Note: the PDK is modified. The flow below ran on ASAP7 with modified .lib files, in which the cells' delays, pin capacitances and power were randomly rescaled. The results are therefore not those of the original ASAP7. The other PDK files (.lef, .gds, wire RC) are unchanged.

[src/rtl/sw_cfg_responder.sv]
// Switch-side config responder: captures one select, waits READ_DELAY cycles,
// then accesses the local register bank and returns a one-cycle ack (+ data/err).
module sw_cfg_responder #(
  parameter int W_WIDTH    = 8,
  parameter int NUM_REGS   = 8,
  parameter int READ_DELAY = 1,
  parameter int SW_ID      = 0
) (
  input  logic                          clk,
  input  logic                          rst_n,
  input  logic                          sel_en_in,
  input  logic                          wr_rd_s_in,
  input  logic [W_WIDTH-1:0]            addr_in,
  input  logic [W_WIDTH-1:0]            wr_data_in,
  output logic                          ack_out,
  output logic [W_WIDTH-1:0]            rd_data_out,
  output logic                          err_out,
  output logic                          busy_out,
  output logic [NUM_REGS*W_WIDTH-1:0]   cfg_regs_out
);

  localparam int                 CNT_W        = (READ_DELAY < 2) ? 1 : $clog2(READ_DELAY + 1);
  localparam logic [CNT_W-1:0]   CNT_LOAD     = CNT_W'(READ_DELAY);
  // One extra bit so NUM_REGS == 2^W_WIDTH still compares correctly.
  localparam logic [W_WIDTH:0]   NUM_REGS_EXT = (W_WIDTH + 1)'(NUM_REGS);
  localparam logic [W_WIDTH-1:0] ID_VAL       = W_WIDTH'(SW_ID);

  typedef enum logic [1:0] {
    S_IDLE,
    S_WAIT,
    S_ACK
  } state_t;

  state_t               state;
  state_t               state_nxt;
  logic [CNT_W-1:0]     cnt;
  logic [CNT_W-1:0]     cnt_nxt;
  logic                 capture;
  logic                 do_access;

  logic                 cap_wr;
  logic [W_WIDTH-1:0]   cap_addr;
  logic [W_WIDTH-1:0]   cap_data;

  logic [W_WIDTH-1:0]   regs [NUM_REGS];

  logic                 addr_ok;
  logic                 acc_err;
  logic                 acc_wr_ok;
  logic [W_WIDTH-1:0]   acc_rd;

  always_ff @(posedge clk) begin
    if (!rst_n) begin
      state <= S_IDLE;
      cnt   <= '0;
    end else begin
      state <= state_nxt;
      cnt   <= cnt_nxt;
    end
  end

  always_comb begin
    state_nxt = state;
    cnt_nxt   = cnt;
    capture   = 1'b0;
    do_access = 1'b0;
    case (state)
      S_IDLE: begin
        if (sel_en_in) begin
          capture   = 1'b1;
          cnt_nxt   = CNT_LOAD;
          state_nxt = S_WAIT;
        end
      end
      S_WAIT: begin
        if (cnt != '0) begin
          cnt_nxt = cnt - CNT_W'(1);
        end else begin
          do_access = 1'b1;
          state_nxt = S_ACK;
        end
      end
      S_ACK: begin
        state_nxt = S_IDLE;
      end
      default: begin
        state_nxt = S_IDLE;
      end
    endcase
  end

  assign busy_out = (state != S_IDLE);

  // Selects arriving outside IDLE never reach these registers.
  always_ff @(posedge clk) begin
    if (!rst_n) begin
      cap_wr   <= 1'b0;
      cap_addr <= '0;
      cap_data <= '0;
    end else if (capture) begin
      cap_wr   <= wr_rd_s_in;
      cap_addr <= addr_in;
      cap_data <= wr_data_in;
    end
  end

  always_comb begin
    addr_ok   = ({1'b0, cap_addr} < NUM_REGS_EXT);
    acc_wr_ok = cap_wr && addr_ok && (cap_addr != '0);
    acc_err   = !addr_ok || (cap_wr && (cap_addr == '0));
    acc_rd    = '0;
    if (!cap_wr && addr_ok) begin
      for (int i = 0; i < NUM_REGS; i++) begin
        if (cap_addr == W_WIDTH'(i)) begin
          acc_rd = regs[i];
        end
      end
    end
  end

  // rd_data_out stays zero outside the ack cycle so per-switch buses can be OR-ed.
  always_ff @(posedge clk) begin
    if (!rst_n) begin
      ack_out     <= 1'b0;
      err_out     <= 1'b0;
      rd_data_out <= '0;
    end else begin
      ack_out     <= do_access;
      err_out     <= do_access && acc_err;
      rd_data_out <= do_access ? acc_rd : '0;
    end
  end

  always_ff @(posedge clk) begin
    if (!rst_n) begin
      regs[0] <= ID_VAL;
      for (int i = 1; i < NUM_REGS; i++) begin
        regs[i] <= '0;
      end
    end else begin
      regs[0] <= ID_VAL;
      for (int i = 1; i < NUM_REGS; i++) begin
        if (do_access && acc_wr_ok && (cap_addr == W_WIDTH'(i))) begin
          regs[i] <= cap_data;
        end
      end
    end
  end

  for (genvar g = 0; g < NUM_REGS; g++) begin : g_flat
    assign cfg_regs_out[g*W_WIDTH +: W_WIDTH] = regs[g];
  end

endmodule

[config.mk]
export PLATFORM = asap7
export DESIGN_NAME = sw_cfg_responder
export DESIGN_NICKNAME = d
export VERILOG_FILES = /design/src/rtl/sw_cfg_responder.sv
export SDC_FILE = /design/constraint.sdc
export NUM_CORES = 1
export LEC_CHECK = 0
export BC_NLDM_LIB_FILES = /design/modified/asap7sc7p5t_AO_RVT_FF_nldm_211120.lib /design/modified/asap7sc7p5t_INVBUF_RVT_FF_nldm_220122.lib /design/modified/asap7sc7p5t_OA_RVT_FF_nldm_211120.lib /design/modified/asap7sc7p5t_SIMPLE_RVT_FF_nldm_211120.lib /design/modified/asap7sc7p5t_SEQ_RVT_FF_nldm_220123.lib
export BUFFER_PORTS_ARGS = -buffer_cell BUFx3_ASAP7_75t_R
export CORE_AREA = 1 1 16.2 16.4
export CORNER = BC
export CTS_BUF_LIST = BUFx4_ASAP7_75t_R BUFx8_ASAP7_75t_R
export DETAILED_ROUTE_END_ITERATION = 12
export DIE_AREA = 0 0 17.2 17.4
export SYNTH_ARGS = -nofsm -noshare
export SYNTH_HDL_FRONTEND = slang
export SYNTH_SLANG_ARGS = --single-unit
[constraint.sdc]
# times in ps, capacitances in fF
create_clock -name clk -period 260 [get_ports clk]
set_clock_uncertainty 20 [all_clocks]
set_input_delay 13 -clock clk [delete_from_list [all_inputs] [get_ports clk]]
set_output_delay 13 -clock clk [all_outputs]
set_load 5 [all_outputs]
[asap7_excerpts/config.mk]
# Some lines of asap7/config.mk
# The design's config.mk overrides what is set with ?=.
export DONT_USE_CELLS          = *x1p*_ASAP7* *xp*_ASAP7*
export DONT_USE_CELLS          += SDF* ICG*
export PLACE_DENSITY ?= 0.60
export MIN_ROUTING_LAYER       ?= M2
export MIN_CLK_ROUTING_LAYER   ?= M4
export MAX_ROUTING_LAYER       ?= M7
[asap7_excerpts/tech.lef]
# Some lines of asap7/lef/asap7_tech_1x_201209.lef
LAYER M2
  TYPE ROUTING ;
  DIRECTION HORIZONTAL ;
  WIDTH 0.018 ;
  PITCH 0.045 0.036 ;
END M2
LAYER M3
  TYPE ROUTING ;
  DIRECTION VERTICAL ;
  PITCH 0.036 ;
  WIDTH 0.018 ;
END M3
LAYER M4
  TYPE ROUTING ;
  DIRECTION HORIZONTAL ;
  PITCH 0.048 ;
  WIDTH 0.024 ;
END M4
LAYER M5
  TYPE ROUTING ;
  DIRECTION VERTICAL ;
  PITCH 0.048 ;
  WIDTH 0.024 ;
END M5
LAYER M6
  TYPE ROUTING ;
  DIRECTION HORIZONTAL ;
  PITCH 0.064 ;
  WIDTH 0.032 ;
END M6
LAYER M7
  TYPE ROUTING ;
  DIRECTION VERTICAL ;
  PITCH 0.064 ;
  WIDTH 0.032 ;
  TYPE ROUTING ;
  DIRECTION VERTICAL ;
END M7
# Some lines of asap7/lef/asap7sc7p5t_28_R_1x_220121a.lef
SITE asap7sc7p5t
  CLASS CORE ;
  SIZE 0.054 BY 0.270 ;
END asap7sc7p5t
[asap7_excerpts/setRC.tcl]
# Some lines of asap7/setRC.tcl
# kohm/um and fF/um, for estimates until the routed wires are extracted.
set_layer_rc -layer M2 -resistance 4.62311E-02 -capacitance 1.84542E-01
set_layer_rc -layer M3 -resistance 3.63251E-02 -capacitance 1.53955E-01
set_layer_rc -layer M4 -resistance 2.03083E-02 -capacitance 1.89434E-01
set_layer_rc -layer M5 -resistance 1.93005E-02 -capacitance 1.71593E-01
set_layer_rc -layer M6 -resistance 1.18619E-02 -capacitance 1.76146E-01
set_layer_rc -layer M7 -resistance 1.25311E-02 -capacitance 1.47030E-01
set_wire_rc -signal -resistance 3.23151E-02 -capacitance 1.73323E-01
set_wire_rc -clock -resistance 5.13971E-02 -capacitance 1.44549E-01
[asap7_excerpts/modified/cells.lib]
/* modified .lib: these are not the original PDK's values */
/* An excerpt, not the whole library; the values are the modified ones that the flow read. Cells:
   for some kinds of gate, the type with the most instances after synthesis of the first run. It
   also covers part of the worst setup path after layout of the first run. Some of that path's arcs
   have their delay table, with only the index points near the path's slews and loads. Further
   tables are examples, with their first few index points only. Units and nominal conditions, the
   same in each file, are given once. Everything else is left out. */
/* /design/modified/asap7sc7p5t_AO_RVT_FF_nldm_211120.lib (modified) */
library (asap7sc7p5t_AO_RVT_FF_nldm_211120) {
  delay_model : table_lookup;
  capacitive_load_unit (1,ff);
  leakage_power_unit : "1pW";
  time_unit : "1ps";
  voltage_unit : "1V";
  nom_voltage : 0.77;
  lu_table_template (delay_template_7x7_x1) {
    variable_1 : input_net_transition;
    variable_2 : total_output_net_capacitance;
  }
  cell (AO21x1_ASAP7_75t_R) {
    area : 0.08748;
    leakage_power () {
      value : 50.0292;
    }
    pin (Y) {
      direction : output;
      function : "(A1 * A2) + (B)";
      timing () {
        related_pin : "A1";
        timing_sense : positive_unate;
        timing_type : combinational;
        cell_fall (delay_template_7x7_x1) {
          index_1 ("40, 80, 160");
          index_2 ("0.72, 1.44");
          values ( \
            "22.3776, 24.5827", \
            "28.2879, 30.6358", \
            "36.9861, 39.4999" \
          );
        }
      }
    }
    pin (A1) {
      direction : input;
      capacitance : 0.576607;
    }
    pin (A2) {
      direction : input;
      capacitance : 0.589781;
    }
    pin (B) {
      direction : input;
      capacitance : 0.590051;
    }
  }
}
/* /design/modified/asap7sc7p5t_INVBUF_RVT_FF_nldm_220122.lib (modified) */
library (asap7sc7p5t_INVBUF_RVT_FF_nldm_211120) {
  lu_table_template (delay_template_7x7_x1) {
    variable_1 : input_net_transition;
    variable_2 : total_output_net_capacitance;
  }
  cell (BUFx2_ASAP7_75t_R) {
    area : 0.0729;
    leakage_power () {
      value : 57.4059;
    }
    pin (Y) {
      direction : output;
      function : "A";
    }
    pin (A) {
      direction : input;
      capacitance : 0.634746;
    }
  }
  cell (BUFx6f_ASAP7_75t_R) {
    area : 0.1458;
    pin (Y) {
      direction : output;
      function : "A";
      timing () {
        related_pin : "A";
        timing_sense : positive_unate;
        timing_type : combinational;
        cell_fall (delay_template_7x7_x1) {
          index_1 ("10, 20");
          index_2 ("11.52, 23.04, 46.08");
          values ( \
            "16.5029, 21.0153, 29.6121", \
            "19.3394, 23.8493, 32.4689" \
          );
        }
      }
    }
    pin (A) {
      direction : input;
      capacitance : 1.46648;
    }
  }
  cell (INVx1_ASAP7_75t_R) {
    area : 0.04374;
    leakage_power () {
      value : 20.8744;
    }
    pin (Y) {
      direction : output;
      function : "!A";
    }
    pin (A) {
      direction : input;
      capacitance : 0.724739;
    }
  }
  cell (INVx2_ASAP7_75t_R) {
    area : 0.05832;
    pin (Y) {
      direction : output;
      function : "!A";
      timing () {
        related_pin : "A";
        timing_sense : negative_unate;
        timing_type : combinational;
        cell_rise (delay_template_7x7_x1) {
          index_1 ("20, 40");
          index_2 ("5.76, 11.52");
          values ( \
            "13.3047, 19.7139", \
            "17.7745, 25.4885" \
          );
        }
      }
    }
    pin (A) {
      direction : input;
      capacitance : 1.39968;
    }
  }
}
/* /design/modified/asap7sc7p5t_OA_RVT_FF_nldm_211120.lib (modified) */
library (asap7sc7p5t_OA_RVT_FF_nldm_211120) {
  lu_table_template (delay_template_7x7_x1) {
    variable_1 : input_net_transition;
    variable_2 : total_output_net_capacitance;
  }
  power_lut_template (power_template_7x7_x1) {
    variable_1 : input_transition_time;
    variable_2 : total_output_net_capacitance;
  }
  cell (OA211x2_ASAP7_75t_R) {
    area : 0.11664;
    leakage_power () {
      value : 83.5012;
    }
    pin (Y) {
      direction : output;
      function : "(A1 * B * C) + (A2 * B * C)";
      timing () {
        related_pin : "A1";
        timing_sense : positive_unate;
        timing_type : combinational;
        cell_rise (delay_template_7x7_x1) {
          index_1 ("5, 10, 20");
          index_2 ("1.44, 2.88, 5.76");
          values ( \
            "30.3936, 34.9223, 42.4019", \
            "32.6226, 37.001, 44.5166", \
            "36.914, 41.3987, 48.886" \
          );
        }
      }
      internal_power () {
        related_pin : "C";
        when : "(!A1 * A2 * B)";
        rise_power (power_template_7x7_x1) {
          index_1 ("5, 10, 20");
          index_2 ("1.44, 2.88");
          values ( \
            "0.13061, 0.134025", \
            "0.129399, 0.132698", \
            "0.127896, 0.130683" \
          );
        }
      }
    }
    pin (A1) {
      direction : input;
      capacitance : 0.579048;
    }
    pin (A2) {
      direction : input;
      capacitance : 0.610348;
    }
    pin (B) {
      direction : input;
      capacitance : 0.467608;
    }
    pin (C) {
      direction : input;
      capacitance : 0.478569;
    }
  }
}
/* /design/modified/asap7sc7p5t_SIMPLE_RVT_FF_nldm_211120.lib (modified) */
library (asap7sc7p5t_SIMPLE_RVT_FF_nldm_250407) {
  lu_table_template (delay_template_7x7) {
    variable_1 : input_net_transition;
    variable_2 : total_output_net_capacitance;
  }
  power_lut_template (power_template_7x7) {
    variable_1 : input_transition_time;
    variable_2 : total_output_net_capacitance;
  }
  cell (AND3x1_ASAP7_75t_R) {
    area : 0.08748;
    cell_leakage_power : 47.0721;
    leakage_power () {
      value : 47.0721;
    }
    pin (Y) {
      direction : output;
      function : "(A * B * C)";
      timing () {
        related_pin : "A";
        timing_sense : positive_unate;
        timing_type : combinational;
        cell_rise (delay_template_7x7) {
          index_1 ("5, 10, 20");
          index_2 ("0.72, 1.44, 2.88");
          values ( \
            "18.2792, 21.2501, 26.3229", \
            "19.7365, 22.6908, 27.7558", \
            "22.6251, 25.5949, 30.6759" \
          );
        }
      }
      internal_power () {
        related_pin : "C";
        rise_power (power_template_7x7) {
          index_1 ("5, 10, 20");
          index_2 ("0.72, 1.44, 2.88");
          values ( \
            "0.217275, 0.223175, 0.230296", \
            "0.210868, 0.216705, 0.223847", \
            "0.204924, 0.208742, 0.215105" \
          );
        }
      }
    }
    pin (A) {
      direction : input;
      capacitance : 0.777453;
    }
    pin (B) {
      direction : input;
      capacitance : 0.728812;
    }
    pin (C) {
      direction : input;
      capacitance : 0.768046;
    }
  }
  cell (NAND2x1_ASAP7_75t_R) {
    area : 0.08748;
    cell_leakage_power : 55.4973;
    leakage_power () {
      value : 55.4973;
    }
    pin (Y) {
      direction : output;
      function : "(!A) + (!B)";
      timing () {
        related_pin : "B";
        timing_sense : negative_unate;
        timing_type : combinational;
        cell_fall (delay_template_7x7) {
          index_1 ("20, 40");
          index_2 ("5.76, 11.52");
          values ( \
            "28.3649, 44.8863", \
            "36.0234, 53.6706" \
          );
        }
      }
    }
    pin (A) {
      direction : input;
      capacitance : 1.11135;
    }
    pin (B) {
      direction : input;
      capacitance : 1.11297;
    }
  }
  cell (NOR2x1_ASAP7_75t_R) {
    area : 0.08748;
    cell_leakage_power : 22.019;
    leakage_power () {
      value : 22.019;
    }
    pin (Y) {
      direction : output;
      function : "(!A * !B)";
      timing () {
        related_pin : "A";
        timing_sense : negative_unate;
        timing_type : combinational;
        cell_rise (delay_template_7x7) {
          index_1 ("5, 10, 20");
          index_2 ("0.72, 1.44");
          values ( \
            "9.40427, 12.0226", \
            "11.0935, 13.7954", \
            "13.2697, 16.4911" \
          );
        }
      }
    }
    pin (A) {
      direction : input;
      capacitance : 1.05676;
    }
    pin (B) {
      direction : input;
      capacitance : 1.07106;
    }
  }
  cell (OR5x1_ASAP7_75t_R) {
    area : 0.11664;
    cell_leakage_power : 36.9061;
    leakage_power () {
      value : 36.9061;
    }
    pin (Y) {
      direction : output;
      function : "(A) + (B) + (C) + (D) + (E)";
      timing () {
        related_pin : "E";
        timing_sense : positive_unate;
        timing_type : combinational;
        cell_fall (delay_template_7x7) {
          index_1 ("20, 40, 80");
          index_2 ("2.88, 5.76");
          values ( \
            "56.8665, 68.3169", \
            "60.1035, 71.5966", \
            "64.5107, 76.1674" \
          );
        }
      }
    }
    pin (A) {
      direction : input;
      capacitance : 0.635421;
    }
    pin (B) {
      direction : input;
      capacitance : 0.585175;
    }
    pin (C) {
      direction : input;
      capacitance : 0.582931;
    }
    pin (D) {
      direction : input;
      capacitance : 0.583386;
    }
    pin (E) {
      direction : input;
      capacitance : 0.629047;
    }
  }
  cell (TIELOx1_ASAP7_75t_R) {
    area : 0.04374;
    cell_leakage_power : 0.959251;
    leakage_power () {
      value : 0.959251;
    }
    pin (L) {
      direction : output;
      function : "0";
    }
  }
}
/* /design/modified/asap7sc7p5t_SEQ_RVT_FF_nldm_220123.lib (modified) */
library (asap7sc7p5t_SEQ_RVT_FF_nldm_220123) {
  lu_table_template (delay_template_7x7) {
    variable_1 : input_net_transition;
    variable_2 : total_output_net_capacitance;
  }
  power_lut_template (passive_power_template_7x1) {
    variable_1 : input_transition_time;
  }
  cell (DFFHQNx1_ASAP7_75t_R) {
    area : 0.2916;
    leakage_power () {
      value : 84.3909;
    }
    pin (QN) {
      direction : output;
      function : "IQN";
      timing () {
        related_pin : "CLK";
        timing_sense : non_unate;
        timing_type : rising_edge;
        cell_fall (delay_template_7x7) {
          index_1 ("10, 20");
          index_2 ("1.44, 2.88");
          values ( \
            "31.7195, 36.6307", \
            "34.0281, 38.9342" \
          );
        }
      }
    }
    pin (CLK) {
      direction : input;
      capacitance : 0.53767;
      internal_power () {
        when : "(!D * !QN)";
        fall_power (passive_power_template_7x1) {
          index_1 ("5, 10, 20");
          values ( \
            "0.445262, 0.441668, 0.438469" \
          );
        }
      }
    }
    pin (D) {
      direction : input;
      capacitance : 0.639991;
    }
    ff (IQN,IQNN) {
      clocked_on : "CLK";
      next_state : "!D";
    }
  }
}
# results with the modified .lib
After elaboration in Yosys (flattened, before gate mapping)
Memory sizes are Yosys's and may differ from the RTL's.
Index checks and enable logic that the tools add are counted.
- memory bits (writable): 64
- output and inout port bits: 75
- input port bits: 20
- flip-flop bits (word level): 30
- word-level logic and storage cells: 102
- memories kept: 1
- memory list (memory ; depth ; bits a word ; read ports ; clocked after memory_dff ; wr ports ; line ; source):
    regs ; 8 ; 8 ; 8 ; 0 ; 8 ; 45 ; logic [W_WIDTH-1:0] regs [NUM_REGS];
- order comparisons: 1
- reduce and logical (&&, ||, !) cells: 24
- muxes and demuxes: 49
- $add $sub $neg: 1
- bitwise logic cells: 8
- eq/ne operators: 10
- operator list (operator ; count):
    2-to-1 mux 8 bit ; 16
    == test 8 x 3 -> 1 bit, second input constant ; 4
    2-to-1 mux 1 bit ; 29
    == test 8 x 2 -> 1 bit, second input constant ; 2
    logical AND 1 bit ; 13
    == test 8 x 1 -> 1 bit, second input constant ; 1
    zero test 8 bit ; 1
    less-than comparator 8 x 4 -> 1 bit, second input constant ; 1
    OR 1 bit ; 8
    nonzero test 8 bit ; 1
    2-to-1 mux 2 bit ; 2
    != test 2 bit, second input constant ; 2
    one-hot mux 2 bit (2 select lines) ; 1
    AND reduction 2 bit ; 2
    nonzero test 2 bit ; 2
    AND reduction 3 bit ; 1
    == test 2 x 1 -> 1 bit, second input constant ; 1
    zero test 1 bit ; 2
    zero test 2 bit ; 1
    one-hot mux 1 bit (2 select lines) ; 1
    logical OR 1 bit ; 1
    subtractor 1 bit, second input constant ; 1

Longest topological paths before layout
Gate-level depths: netlist of the first run.
- depth after elaboration: 9
- depth in mapped cells: 7
- mapped depth without buffers: 4

Worst setup path after synthesis of the first run
Ideal clock, no wire load.
- path type: reg-to-reg
- from: register cap_addr[6]
- to: memory regs[6][0] (netlist: regs[0][48])
- stages on the path, launching flop included: 5
- slack: 34.4 ps
- path buffers: 0
- clock period less this slack: 225.6 ps
- library setup time: 12.4 ps
- data arrival time: 193.2 ps
- required time: 227.6 ps
- path through: DFFHQNx1 -> AND5x2 -> AND5x2 -> AND4x2 -> OA211x2
- RTL lines (item ; line ; source):
    start, declared ; 42 ; logic [W_WIDTH-1:0] cap_addr;
    start signal, assigned ; 102 ; cap_addr <= addr_in;
    end, declared ; 45 ;

Cells and area after synthesis of the first run, for the excerpt's cell types
- cells by type (library cell ; count ; area (sq um)):
    DFFHQNx1 ; 86 ; 25.078
    INVx1 ; 81 ; 3.543
    AND3x1 ; 43 ; 3.762
    OA211x2 ; 42 ; 4.899
    AO21x1 ; 42 ; 3.674
    BUFx2 ; 36 ; 2.624
    NAND2x1 ; 31 ; 2.712
    OR5x1 ; 20 ; 2.333
    NOR2x1 ; 9 ; 0.787
    INVx2 ; 2 ; 0.117
    BUFx6f ; 1 ; 0.146
    TIELOx1 ; 1 ; 0.044
    types not in the excerpt (13) ; 112 ; 13.443
    total ; 506 ; 63.161

Worst setup path after layout of the first run, arc by arc
Loads are pin plus wire capacitance. Wire resistance can move a delay away from a plain table lookup.
- path type: reg-to-reg
- clock arrival at the launching flip-flop: 45.5 ps
- arc by arc (library cell ; arc ; edge in and out ; input wire delay (ps) ; slew at the input (ps) ; load capacitance (fF) ; cell delay (ps) ; arrival at the output (ps)):
    DFFHQNx1 ; CLK -> QN ; rise -> fall ; 0.0 ; 18.4 ; 1.56 ; 34.0 ; 79.5
    BUFx6f ; A -> Y ; fall -> fall ; 0.1 ; 15.4 ; 32.61 ; 23.7 ; 103.3
    INVx2 ; A -> Y ; fall -> rise ; 5.5 ; 36.0 ; 11.43 ; 23.5 ; 132.3
    NAND2x1 ; B -> Y ; rise -> fall ; 1.4 ; 35.3 ; 7.13 ; 37.9 ; 171.6
    OR5x1 ; E -> Y ; fall -> fall ; 0.2 ; 57.3 ; 5.67 ; 72.6 ; 244.4
    AO21x1 ; A1 -> Y ; fall -> fall ; 1.3 ; 51.7 ; 0.85 ; 24.5 ; 270.1
- data arrival time: 270.2 ps
- required time: 285.8 ps
- slack: 15.6 ps

# results with the modified .lib
==> results of run 1 <==
-- layout make-up --
type	count	area, um^2	share of cell area [%]
tap	112	3.27	4.18
inverter	83	3.66	4.69
clock inverter	6	0.467	0.598
tie	8	0.350	0.448
sequential	86	25.1	32.1
timing repair buffer	158	13.1	16.8
clock buffer	9	0.919	1.18
multi-input combinational	294	31.2	39.9
-- cells by family after synthesis --
| family | share of synthesized area, % |
|---|---|
| AO/OA/AOI/OAI | 23.0 |
| buffers and inverters | 10.9 |
| flip-flops | 39.7 |
| other | 0.0693 |
| AND/OR/NAND/NOR | 26.4 |
-- power by group through the flow --
stage / registers [mW] / logic [mW] / clock network, mW
global placement: 0.335 / 0.125 / 0
CTS: 0.324 / 0.142 / 0.254
finish: 0.323 / 0.143 / 0.251
detailed placement: 0.335 / 0.125 / 0
global route: 0.324 / 0.150 / 0.266
floorplan: 0.333 / 0.103 / 0
-- flip-flops by register name (all words and copies together), names as in the netlist --
name	cells
err_out	1
regs	56
rd_data_out	8
ack_out	1
cap_addr	8
state	2
cap_wr	1
cnt	1
cap_data	8
-- how the worst max path moves through the flow --
stage	start	endpoint	slack (ps)	cells after the start
floorplan	cap_addr[6]	regs[0][48]	34	4
global placement	cap_addr[1]	regs[0][20]	21	5
detailed placement	cap_addr[1]	regs[0][20]	18	5
CTS	cap_addr[1]	regs[0][20]	21	5
global route	cap_addr[1]	regs[0][20]	9	5
finish	cap_addr[1]	regs[0][20]	16	5
-- Yosys cell counts (all sizes together) --
cell | instances | area [um^2]
AND2 | 42 | 3.67
AND3 | 44 | 3.86
AND4 | 10 | 1.04
AND5 | 2 | 0.583
AO21 | 42 | 3.67
AOI21 | 8 | 0.933
AOI211 | 8 | 1.40
BUF | 42 | 3.21
DFFHQN | 86 | 25.1
INV | 83 | 3.66
NAND2 | 31 | 2.71
NOR2 | 9 | 0.787
OA21 | 1 | 0.102
OA211 | 42 | 4.90
OA31 | 16 | 3.50
OR2 | 1 | 0.0875
OR3 | 17 | 1.49
OR4 | 1 | 0.102
OR5 | 20 | 2.33
TIELO | 1 | 0.0437
-- timing repair --
action,CTS,global route
setup buffers,0,0
hold buffers,55,0
hold endpoints to repair,22,0
-- worst max-delay path, delay by kind of cell (launching register included) --
family / cells / cell delay [ps]
AOI/OAI and AO/OA: 1 / 24
buffers and inverters: 2 / 47
and+or+nand+nor: 2 / 110
DFF: 1 / 34
-- routing by layer --
metal | vias up | share of wire, % | track usage, %
M2 | 2692 | 41 | 15.6
M1 | 1986 | - | -
M5 | 0 | 3.1 | 1.71
M7 | - | 0 | 0
M4 | 60 | 8.3 | 2.38
M3 | 284 | 47 | 13.1
M6 | 0 | 0 | 0
==> flow_metrics.env, run 1 <==
export IMPL_power_frac_comb_pct=20.0
export IMPL_crit_slowest_cell="OR5x1"
export IMPL_gp_congestion=0.583
export IMPL_p_per_area_nw_per_um2=9200
export IMPL_drive_gt1_share_pct=43.6
export IMPL_tritoncts="done"
export IMPL_first_pass_iters=4
export IMPL_layout_min_cycle_time_ps=244
export IMPL_grt_usage_pct=6.73
export IMPL_synth_cell_types=25
export IMPL_core_um2=229
export IMPL_antenna_left=0
export IMPL_worstPathMaxFanout=34
export IMPL_clock_path_buffers=2
export IMPL_cts_inserted_buffers=9
export IMPL_fin_setup_tns_ps=0
export IMPL_slew_violations=0
export IMPL_worst_setup_path_type="register to register"
export IMPL_slew_headroom_pct=65.8
export IMPL_overflow=0
export IMPL_fp_dieW_um=17.2
export IMPL_placed_area_um2=72.7
export IMPL_p_int_uw=414
export IMPL_syn_to_final_growth_pct=23.6
export IMPL_final_common_cell="BUFx3"
export IMPL_grt_pass1_wl_mm=2.52
export IMPL_pwr_share_clk_pct=35.0
export IMPL_cts_num_sinks=86
export IMPL_portBuffers=86
export IMPL_p_total_uw=718
export IMPL_die_area_um2=299
export IMPL_swShare_pct=42.3
export IMPL_switching_power_uw=304
export IMPL_wl_m2_um=686
export IMPL_hold_class="input pin to register"
export IMPL_rr_endpoint="regs[0][20]"
export IMPL_nets=660
export IMPL_hold_slack_ps=5.97
export IMPL_dp_slack_ps=17.9
export IMPL_cap_violations=0
export IMPL_r2r_cells=5
export IMPL_grt_start_max_net_pins=45
export IMPL_post_drt_wl_per_cell_um=2.19
export IMPL_fin_util_pct=34.0
export IMPL_postLayoutCellArea_um2=78.0
export IMPL_vdd_ir_drop_worst_mv=3.05
export IMPL_max_freq_mhz=4090
export IMPL_avgViaCountPerCell=6.64
export IMPL_start_util_pct=27.5
export IMPL_route_m3_wl_um=783
export IMPL_std_cell_rows=56
export IMPL_seqPwrFrac_pct=45.0
export IMPL_htreeDepth=3
export IMPL_place_hpwl_mm=1.21
export IMPL_cpPeakStageDelay_ps=73
export IMPL_holdPathEnd="ack_out"
export IMPL_fin_crit_sh_pct=94.0
export IMPL_cp_cell_sequence="BUFx6f -> INVx2 -> NAND2x1 -> OR5x1 -> AO21x1"
export IMPL_rsz0062_at_grt="false"
export IMPL_synthCells=506
export IMPL_synth_area_per_cell_um2=0.125
export IMPL_wl_mm=1.66
export IMPL_pin_count=95
export IMPL_clk_latency_ps=46
export IMPL_p_leak_nw=33.3
export IMPL_yosysSeqAreaShare_pct=39.7
export IMPL_layout_common_cells="BUFx3, DFFHQNx1, INVx1, BUFx2, AND3x1"
export IMPL_cts_resized=0
export IMPL_clk_pin_slew_ps=18
export IMPL_critPathLaunchType="register"
export IMPL_root_buffer="BUFx4"
export IMPL_diodes=0
export IMPL_reg2reg_setup_slack_ps=16
export IMPL_worst_slew_pin_slew_ps=110
export IMPL_outcome="finished, final reports clean"
export IMPL_setup_viol=0
export IMPL_drt_initial_drc_count=111
export IMPL_synth_area_um2=63.2
export IMPL_ys_seq_elements=86
export IMPL_worstSetupEndpointType="register"
export IMPL_grt_pass1_vias=4615
export IMPL_vias=5022
export IMPL_worstPathRequired_ps=286
export IMPL_r2r_start="cap_addr[1]"
export IMPL_hold_depth=4
export IMPL_wl_m4_um=138
export IMPL_hold_viol=0
export IMPL_min_delay_start="rst_n"
export IMPL_n_fill_cell=1140
export IMPL_yosysWarnings=1
export IMPL_cp_data_arrival_time_ps=270
export IMPL_die_h_um=17.4
export IMPL_setup_slack_ps=15.6
export IMPL_dpl_cell_count=686
export IMPL_drc=0
export IMPL_final_cells=756
Note: power is estimated with default switching activity, not from simulation.
==> run 2, diff against run 1 <==
- ABC_AREA: not set -> 1
- CORE_AREA: 1 1 16.2 16.4 -> 1 1 16.3 16.5
- DIE_AREA: 0 0 17.2 17.4 -> 0 0 17.3 17.5
- SLEW_MARGIN: not set -> 10
# results with the modified .lib
==> run 2 against run 1 <==
- global-route usage fell by 0.72 points
- wire length fell by 13%
- synthesized area rose by 2.3%
- power fell by 3.0%
==> flow_metrics.env, run 2 <==
export IMPL_outcome="finished, final reports clean"
export IMPL_p_per_area_nw_per_um2=8960
export IMPL_die_area_um2=303
export IMPL_clk_latency_ps=47
export IMPL_crit_slowest_cell="AND3x1"
export IMPL_ys_flop_type="DFFHQNx1"
export IMPL_p_leak_nw=30.8
export IMPL_syn_to_final_growth_pct=20.3
export IMPL_overflow=0
export IMPL_place_hpwl_mm=1.13
export IMPL_fin_util_pct=33.2
export IMPL_layout_min_cycle_time_ps=234
export IMPL_post_drt_wl_per_cell_um=1.93
export IMPL_synth_area_per_cell_um2=0.124
export IMPL_yosys_top_cells_count="INVx1, DFFHQNx1, AOI21x1, AOI211x1, BUFx2"
export IMPL_max_freq_mhz=4280
export IMPL_ys_seq_elements=86
export IMPL_top_register="regs"
export IMPL_layout_common_cells="INVx1, BUFx3, DFFHQNx1, AOI21x1, AOI211x1"
export IMPL_synth_async_reset_ratio_pct=0
export IMPL_final_common_cell="INVx1"
export IMPL_cp_cell_sequence="AND2x4 -> AND3x4 -> INVx1 -> AOI211x1 -> BUFx6f -> AND3x1 -> AOI21x1 -> INVx1"
export IMPL_slew_headroom_pct=68.8
export IMPL_setup_viol=0
export IMPL_drt_initial_drc_count=58
export IMPL_worstSetupEndpointType="register"
export IMPL_fin_crit_sh_pct=89.9
export IMPL_core_um2=234
export IMPL_worstPathRequired_ps=279
export IMPL_cts_resized=0
export IMPL_synthCells=522
export IMPL_grt_usage_pct=6.01
export IMPL_gp_congestion=0.537
export IMPL_htreeDepth=3
export IMPL_synth_top_area_share_pct=38.8
export IMPL_synthTopCellsByArea="DFFHQNx1, AOI211x1, INVx1"
export IMPL_drc=0
export IMPL_portBuffers=86
export IMPL_synth_largest_area_cell="DFFHQNx1"
export IMPL_yosysSeqAreaShare_pct=38.8
export IMPL_slew_violations=0
export IMPL_r2r_start="cap_addr[7]"
export IMPL_cap_violations=0
export IMPL_hold_viol=0
export IMPL_critPathLaunchType="register"
export IMPL_min_delay_start="sel_en_in"
export IMPL_antenna_left=0
export IMPL_grt_pass1_wl_mm=2.27
export IMPL_cts_inserted_buffers=9
export IMPL_cts_num_sinks=86
export IMPL_synth_area_um2=64.6
export IMPL_setup_worst_path_start="cap_addr[7]"
export IMPL_nets=648
export IMPL_largest_reg_flops=56
export IMPL_avgViaCountPerCell=6.00
export IMPL_grt_pass1_vias=4285
export IMPL_clk_pin_slew_ps=21
export IMPL_clock_path_buffers=2
export IMPL_cp_data_arrival_time_ps=253
export IMPL_worst_setup_path_type="register to register"
export IMPL_fin_setup_tns_ps=0
export IMPL_start_util_pct=27.6
export IMPL_drive_gt1_share_pct=29.3
export IMPL_first_pass_iters=4
export IMPL_worstPathMaxFanout=23
export IMPL_yosysWarnings=1
export IMPL_cpPeakStageDelay_ps=52
export IMPL_yosysMostFrequentCell="INVx1"
export IMPL_tritoncts="done"
export IMPL_p_total_uw=697
export IMPL_root_buffer="BUFx4"
export IMPL_vias=4478
export IMPL_hold_class="input pin to register"
export IMPL_worst_slew_pin_slew_ps=99.8
export IMPL_final_cells=746
export IMPL_std_cell_rows=57
export IMPL_synth_cell_types=24
export IMPL_dpl_cell_count=707
export IMPL_fp_dieW_um=17.3
export IMPL_wl_mm=1.44
export IMPL_grt_start_max_net_pins=41
export IMPL_die_h_um=17.5
export IMPL_pin_count=95
export IMPL_rsz0062_at_grt="false"
export IMPL_path_common_cell="INVx1"
export IMPL_diodes=0
export IMPL_vdd_ir_drop_worst_mv=2.34
-- run 2: changes by cell type in the layout (fill, tap and decap cells not counted), moves of 28 or more --
cell,before,now
BUFx2,55,24
INVx1,81,137
OA211x2,42,14
AOI21x1,8,50
AND2x2,42,8
AO21x1,42,14
AOI211x1,8,49
-- run 2: power by group --
part           total (mW)  leakage, nW  switching [mW]  internal [mW]
clock network       0.259        0.711           0.189         0.0696
registers           0.319         7.91         0.00903          0.310
logic               0.118         22.2          0.0870         0.0313
total               0.697         30.8           0.286          0.411
-- run 2: routing by layer --
layer	routed length, um	global-route usage, %	vias up	share of wire, %
M3	668	11.4	171	46
M7	0	0	-	0
M6	0	0	0	0
M2	610	13.7	2372	42
M4	102	2.25	62	7.1
M1	-	-	1873	-
M5	61	2.10	0	4.2
-- run 2: final timing paths --
check	endpoint	cells past startpoint	slack [ps]
worst max-delay path	regs[0][25]	8	26
worst min-delay path	cnt	4	4
worst max register to register	regs[0][25]	8	26
worst min register to register	ack_out	1	20
-- run 2: final cells by class --
cell class                 instances  area (um^2)
tie                                8        0.350
inverter                         138         6.05
fill                            1162          157
timing repair buffer             131         11.5
clock buffer                      10         1.02
tap                              114         3.32
clock inverter                     5        0.437
multi-input combinational        254         30.0
sequential                        86         25.1
-- run 2: repair_timing --
item	in CTS	in global routing
endpoints found under the hold margin	21	0
hold buffers	24	0
setup buffers	0	0
-- run 2: critical path, delay by kind of cell (launching register included) --
family | cells | cell delay, ps
flip-flops | 1 | 38
AND/OR/NAND/NOR | 3 | 100
buffers and inverters | 3 | 36
AO/OA/AOI/OAI | 2 | 25
-- run 2: through the flow --
step                instance area [um^2]  setup WS, ps  hold slack, ps
floorplan                           64.9          33.3            18.0
global placement                    74.5          28.3            19.7
detailed placement                  74.5          27.4            19.9
CTS                                 77.7          28.2            2.35
global route                        77.7          18.4            1.25
finish                              77.7          26.1            3.51
-- run 2: logic make-up after synthesis --
kind of cell | after synthesis | synth area share, %
DFF | 86 | 38.8
buffers and inverters | 181 | 14.7
AOI/OAI and AO/OA | 151 | 31.6
and+or+nand+nor | 103 | 14.9
other | 1 | 0.0677
